$ cat config.mk
export PLATFORM = ihp-sg13g2
export DESIGN_NAME = gam_training_sequencer
export DESIGN_NICKNAME = d
export VERILOG_FILES = /design/src/rtl/gam_training_sequencer.sv
export SDC_FILE = /design/constraint.sdc
export NUM_CORES = 2
export LEC_CHECK = 0
export BUFFER_PORTS_ARGS = -buffer_cell sg13g2_buf_2
export CAP_MARGIN = 20
export CORE_MARGIN = 20
export CORE_UTILIZATION = 55
export DETAILED_ROUTE_END_ITERATION = 10
export PLACE_DENSITY = 0.78
export RECOVER_POWER = 25
export SYNTH_ARGS = -nofsm -noshare
export SYNTH_HDL_FRONTEND = slang
export SYNTH_SLANG_ARGS = --single-unit
$ cat constraint.sdc
create_clock -name clk -period 2.4 [get_ports clk]
set_input_delay 0.24 -clock clk [delete_from_list [all_inputs] [get_ports clk]]
set_output_delay 0.24 -clock clk [all_outputs]
set_load 0.005 [all_outputs]
$ cat src/rtl/gam_training_sequencer.sv
// Training sequencer: streams store[class][node] patterns to a memory layer, one per WAIT->READY edge.
// ready_wait: 1=READY, 0=WAIT; learning_recall: 0=LEARNING, 1=RECALL. Optional GAM_SEQ_SKIP_ZERO_EN skips zero patterns.
module gam_training_sequencer #(
  parameter int CLASS_COUNT = 4,
  parameter int NODE_COUNT  = 5,
  parameter int X_W         = 128
) (
  input  logic           clk,
  input  logic           reset,
  input  logic           wr_en,
  input  logic [31:0]    wr_class,
  input  logic [31:0]    wr_node,
  input  logic [X_W-1:0] wr_data,
  input  logic           start,
  input  logic [31:0]    class_max,
  input  logic [31:0]    node_max,
  input  logic           ready_wait,
  output logic [X_W-1:0] x,
  output logic [31:0]    c,
  output logic           learning_done,
  output logic           learning_recall,
  output logic           busy,
  output logic           err
);

  localparam int CIW = (CLASS_COUNT > 1) ? $clog2(CLASS_COUNT) : 1;
  localparam int NIW = (NODE_COUNT > 1) ? $clog2(NODE_COUNT) : 1;

  typedef enum logic [1:0] {IDLE, ISSUE, RECALL} state_t;

  state_t         state, state_n;
  logic [X_W-1:0] store [CLASS_COUNT][NODE_COUNT];
  logic [X_W-1:0] x_n, cur;
  logic [31:0]    c_n, cls_cnt, cls_n, node_cnt, node_n;
  logic [31:0]    cls_max_q, cls_max_n, node_max_q, node_max_n;
  logic           done_n, err_n, ready_q, issue_ev, wr_ok, wr_in_range, lim_ok;
  logic           step, last, cur_zero;
  logic [CIW-1:0] wr_ci, rd_ci;
  logic [NIW-1:0] wr_ni, rd_ni;

  assign wr_ci = CIW'(wr_class - 32'd1);
  assign wr_ni = NIW'(wr_node - 32'd1);
  assign rd_ci = CIW'(cls_cnt - 32'd1);
  assign rd_ni = NIW'(node_cnt - 32'd1);
  assign cur      = store[rd_ci][rd_ni];
  assign cur_zero = (cur == '0);
  assign issue_ev = ready_wait && !ready_q;
  assign last     = (cls_cnt == cls_max_q) && (node_cnt == node_max_q);

  assign wr_in_range = (wr_class >= 32'd1) && (wr_class <= 32'(CLASS_COUNT)) &&
                       (wr_node >= 32'd1) && (wr_node <= 32'(NODE_COUNT));
  assign lim_ok = (class_max >= 32'd1) && (class_max <= 32'(CLASS_COUNT)) &&
                  (node_max >= 32'd1) && (node_max <= 32'(NODE_COUNT));

  assign busy            = (state == ISSUE);
  assign learning_recall = (state == RECALL);

  // Store is deliberately outside reset so a run can be replayed after an abort.
  always_ff @(posedge clk) begin
    if (wr_ok) store[wr_ci][wr_ni] <= wr_data;
  end

  always_ff @(posedge clk) begin
    if (reset) begin
      state         <= IDLE;
      x             <= '0;
      c             <= '0;
      learning_done <= 1'b0;
      err           <= 1'b0;
      ready_q       <= 1'b0;
      cls_cnt       <= 32'd1;
      node_cnt      <= 32'd1;
      cls_max_q     <= 32'd1;
      node_max_q    <= 32'd1;
    end else begin
      state         <= state_n;
      x             <= x_n;
      c             <= c_n;
      learning_done <= done_n;
      err           <= err_n;
      ready_q       <= ready_wait;
      cls_cnt       <= cls_n;
      node_cnt      <= node_n;
      cls_max_q     <= cls_max_n;
      node_max_q    <= node_max_n;
    end
  end

  always_comb begin
    state_n    = state;
    x_n        = x;
    c_n        = c;
    done_n     = learning_done;
    err_n      = err;
    cls_n      = cls_cnt;
    node_n     = node_cnt;
    cls_max_n  = cls_max_q;
    node_max_n = node_max_q;
    wr_ok      = 1'b0;
    step       = 1'b0;

    case (state)
      ISSUE: begin
`ifdef GAM_SEQ_SKIP_ZERO_EN
        // A zero pattern is stepped over without waiting for (or using) an issue event.
        if (cur_zero) begin
          step = 1'b1;
        end else if (issue_ev) begin
          x_n  = cur;
          c_n  = cls_cnt;
          step = 1'b1;
        end
`else
        if (issue_ev) begin
          x_n  = cur;
          c_n  = cls_cnt;
          step = 1'b1;
          if (cur_zero) err_n = 1'b1;
        end
`endif
      end
      IDLE, RECALL: begin
        if (wr_en && (state == IDLE)) begin
          if (wr_in_range) wr_ok = 1'b1;
          else             err_n = 1'b1;
        end
        if (start) begin
          if (lim_ok) begin
            cls_max_n  = class_max;
            node_max_n = node_max;
            cls_n      = 32'd1;
            node_n     = 32'd1;
            done_n     = 1'b0;
            state_n    = ISSUE;
          end else begin
            err_n = 1'b1;
          end
        end
      end
      default: state_n = IDLE;
    endcase

    if (step) begin
      if (last) begin
        done_n  = 1'b1;
        state_n = RECALL;
      end else if (node_cnt == node_max_q) begin
        node_n = 32'd1;
        cls_n  = cls_cnt + 32'd1;
      end else begin
        node_n = node_cnt + 32'd1;
      end
    end
  end

endmodule

==> impl_summary.log <==
INFO  metric run_status = complete, but fails checks
INFO  metric failing_checks = fanout limit, setup timing
INFO  metric clk_path_buf_depth = 4
INFO  metric synthToLayoutAreaGrowth = 24.1%
INFO  metric finalWorstPathRequiredPeriod = roughly 2700 ps
INFO  metric post-route-period-util = 112%
INFO  metric sequence_of_cells_on_the_critical_path = buf_8, buf_2, buf_8, buf_8, buf_2, mux4_1, mux2_1, a22oi_1, o21ai_1, buf_8, nor4_1, buf_2, nand2_1, nor3_1, nand4_1, o21ai_1
INFO  metric total_area_of_sequential_cells = about 140000 um2
INFO  metric sink_of_the_worst_hold_path = state[1]
INFO  metric first_pass_grt_wire_length = around 800000 um
INFO  metric cp-end-kind = flip-flop
INFO  metric cell_types_with_the_highest_counts_after_synthesis = dfrbpq_1 (2853), mux2_1 (2755), buf_1 (571), mux4_1 (520), nor2_1 (352)
INFO  metric multi_input_gate_area_in_the_final_layout = between 80000 and 90000 um2
INFO  metric detail_route.iter0.violations = approximately 5800
INFO  metric regToRegEndpoint = err
INFO  metric routed_wl = around 580000 um
INFO  metric num_io_pins = 425
INFO  metric cp.depth = 16
INFO  metric cts_made_buffers = between 400 and 500
INFO  metric mappedNetlistArea = approximately 240000 um2
INFO  metric hold_viol_final = 0
INFO  metric clock_network_latency_to_the_later_pin_of_the_worst_skew_pair = between 400 and 500 ps
INFO  metric worst-endpoint-arrival = approximately 3000 ps
INFO  metric tightest_slew = between 800 and 900 ps
INFO  metric synth-seq-area-share = between 50 and 60%
INFO  metric critPathSlowestCell = mux4_1
INFO  metric regToRegSetupSlack = -280 ps
INFO  metric power.share.clock = between 30% and 40%
INFO  metric sum_of_metal4_wire_segment_lengths_after_detailed_routing = a little under 30000 um
INFO  metric synth-main-ff-cell = dfrbpq_1
INFO  metric postLayoutSetupSlackWorst = -281 ps
INFO  metric cell_type_with_the_highest_occurrence_count_on_the_critical_path = buf_8
INFO  metric initial_utilization = between 50% and 60%
INFO  metric fmaxAchievable = 373 MHz
INFO  metric power.share.switching = 14.5%
INFO  metric cts_htree_levels = 6
INFO  metric drv_fanout = 2
INFO  metric root_buffer = buf_16
INFO  metric die_height = ~700 um
INFO  metric max_cap_viol_count = 0
INFO  metric area_share_of_the_leading_cell_type_in_the_synthesized_netlist = 57.8%
INFO  metric dieArea = 494000 um2
INFO  metric hpwl = roughly 440000 um
INFO  metric coreArea = between 400000 and 500000 um2
INFO  metric synthesis.instances = between 9000 and 10000
INFO  metric crit_path_max_fanout = 7
INFO  metric nets = 14300
INFO  metric routed-via-count = around 90000
INFO  metric leakagePower = between 10000 and 15000 nW
INFO  metric cp_delay_by_family_top = buffers and inverters
INFO  metric fillerInstances = ~18000
INFO  metric buffer_ports.inserted = 424
INFO  metric final_cells = roughly 14000
INFO  metric final_max_tran_viols = 0
INFO  metric irDropWorstVdd = 12.0 mV
INFO  metric floorplan.tapcells = 0
INFO  metric power.combinational.fraction = under 10%
INFO  metric routed_wire_length_per_instance = around 41 um
INFO  metric fraction_of_final_layout_cells_with_drive_strength_greater_than_1 = between 10% and 20%
INFO  metric cp_num_buf_inv = 7
INFO  metric crit_path_kind = flip-flop to flip-flop
INFO  metric grt_setup_unrepaired = yes
INFO  metric cp.required = 2730 ps
INFO  metric chipWidth = about 700 um
INFO  metric holdCritPathClass = input port to flip-flop
INFO  metric timing.max_slew.rel_slack = approximately 67%
INFO  metric critPathLaunchType = flip-flop
INFO  metric tritoncts_num_sinks = 2853
INFO  metric final_core_utilization = around 69%
INFO  metric post-synth-top-area-cell = dfrbpq_1
INFO  metric min_from = class_max[9]
INFO  metric power.net_switching = between 15 and 20 mW
INFO  metric post-synth-top-count-cell = dfrbpq_1
INFO  metric totalPowerFinal = approximately 110 mW
INFO  metric antenna_left = 0
INFO  metric power_density = 362 nW/um2
INFO  metric timing.rr.start = cls_cnt[1]
INFO  metric place_congestion = around 0.5
INFO  metric placementRows = between 150 and 200
INFO  metric setup-violations-final = ~130
INFO  metric worst_setup_path_startpoint = cls_cnt[1]
INFO  metric first_pass_iters = 5
INFO  metric cell_internal_pwr = 92.9 mW
INFO  metric yosys-top-cells-area = dfrbpq_1 (58%), mux2_1 (21%), mux4_1 (8.2%), buf_1 (1.7%), buf_4 (1.3%)
INFO  metric clock_skew = 15.1 ps
INFO  metric power.sequential.fraction = 59.2%
INFO  metric clk_pin_slew_worst_setup_hold_paths = approximately 20 ps
INFO  metric grt_antenna_before_repair = 19
INFO  metric synth.avg_cell_area = between 20 and 30 um2
INFO  metric placement.setup.worst_slack = -852 ps
INFO  metric drc_viols = 0
INFO  metric ys.warnings.count = 1
INFO  metric ys_ff_latch = 2853
INFO  metric tritoncts = done
INFO  metric grt_overflow_total = 0
INFO  metric groute.usage.overall = 14.6%
INFO  metric min_path_cells = 6
INFO  metric grt_max_degree = 17
INFO  metric post_drt_via_cell_ratio = around 6.4
INFO  metric synth_cell_type_count = 36
INFO  metric first_global_vias = 92800
INFO  metric timing.critical_path.slowest_cell_delay = around 260 ps
INFO  metric wirelength_metal2 = between 200000 and 300000 um
INFO  metric placed_insts = around 13000
INFO  metric wl_metal3 = 252000 um
INFO  metric r2r.worst_path.cells = 16
[registers in the layout (all words and copies together), names as in the netlist]
name,flops
node_cnt,32
c,32
learning_done,1
node_max_q,32
err,1
cls_max_q,32
x,128
state,2
cls_cnt,32
store,2560
ready_q,1
[metrics by stage]
stage	cell area, um2	hold slack (ps)	setup TNS (ps)
4_1_cts	301000	13.5	-265
2_1_floorplan	263000	263	0
3_3_place_gp	278000	272	-4360
5_1_grt	300000	48.8	-208120
3_5_place_dp	278000	274	-9500
6_report	300000	214	-7600
[power by group through the flow]
stage | Sequential, mW | Clock [mW] | Combinational [mW]
global route | 64.4 | 44.3 | 1.65
finish | 64.4 | 42.8 | 1.48
global placement | 64.9 | 0 | 1.13
CTS | 64.4 | 42.6 | 1.35
detailed placement | 64.9 | 0 | 1.17
floorplan | 64.9 | 0 | 0.835
[cells by family (layout without fill, tap and decap cells)]
family	Yosys count	in the layout	synth area share [%]
AO/OA/AOI/OAI	620	620	2.61
XOR/XNOR	79	79	0.474
buffers and inverters	1176	2924	5.15
flip-flops	2853	2853	57.8
multiplexers	3275	3275	28.9
other	1	2858	0.00300
AND/OR/NAND/NOR	1435	1435	5.13
[worst min-delay path, stage by stage]
cell	delay, ps
buf_2	50
nor4_1	30
nand4_1	40
or4_1	110
o21ai_1	70
a21oi_1	80
[final cells by class]
| type | count | area share (%) |
|---|---|---|
| Inverter | 28 | 0.0508 |
| Clock buffer | 466 | 7.04 |
| Multi-Input combinational cell | 5409 | 29.9 |
| Timing Repair Buffer | 2430 | 9.51 |
| Antenna cell | 5 | 0.00907 |
| Sequential cell | 2853 | 46.6 |
| Tie cell | 2853 | 6.90 |
[how the worst max path moves through the flow]
| stage | end | slack, ps |
|---|---|---|
| finish | err | -280 |
| global placement | err | -890 |
| detailed placement | err | -850 |
| CTS | err | -270 |
| floorplan | cls_cnt[31] | 330 |
| global route | err | -390 |
[per-layer routing]
metal	vias up	global-route usage (%)	share of wire, %
Metal1	43200	-	-
Metal2	43300	35.3	51
Metal3	2965	23.1	44
Metal4	73	1.02	5.0
Metal5	-	0.0427	0.18
[placed cells by master, fill, tap and decap left out, types with 137 or more instances in the layout]
cell type and instances:
a21oi_1 159, and2_1 139, buf_1 1161, buf_16 510, buf_2 548, buf_4 204, buf_8 336, dfrbpq_1 2852
dlygate4sd3_1 137, mux2_1 2754, mux4_1 520, nand2_1 288, nand2b_1 177, nor2_1 347, o21ai_1 235, tiehi 2853
[timing repair]
item                                     CTS  global route
gates cloned                               0             0
endpoints found under the setup margin    44            46
endpoints found under the hold margin   1024             0
setup buffers                             19            14
hold buffers                             137             0
gates resized for setup                   66            24
pin swaps                                 25            23
Note: power is estimated with default switching activity, not from simulation.
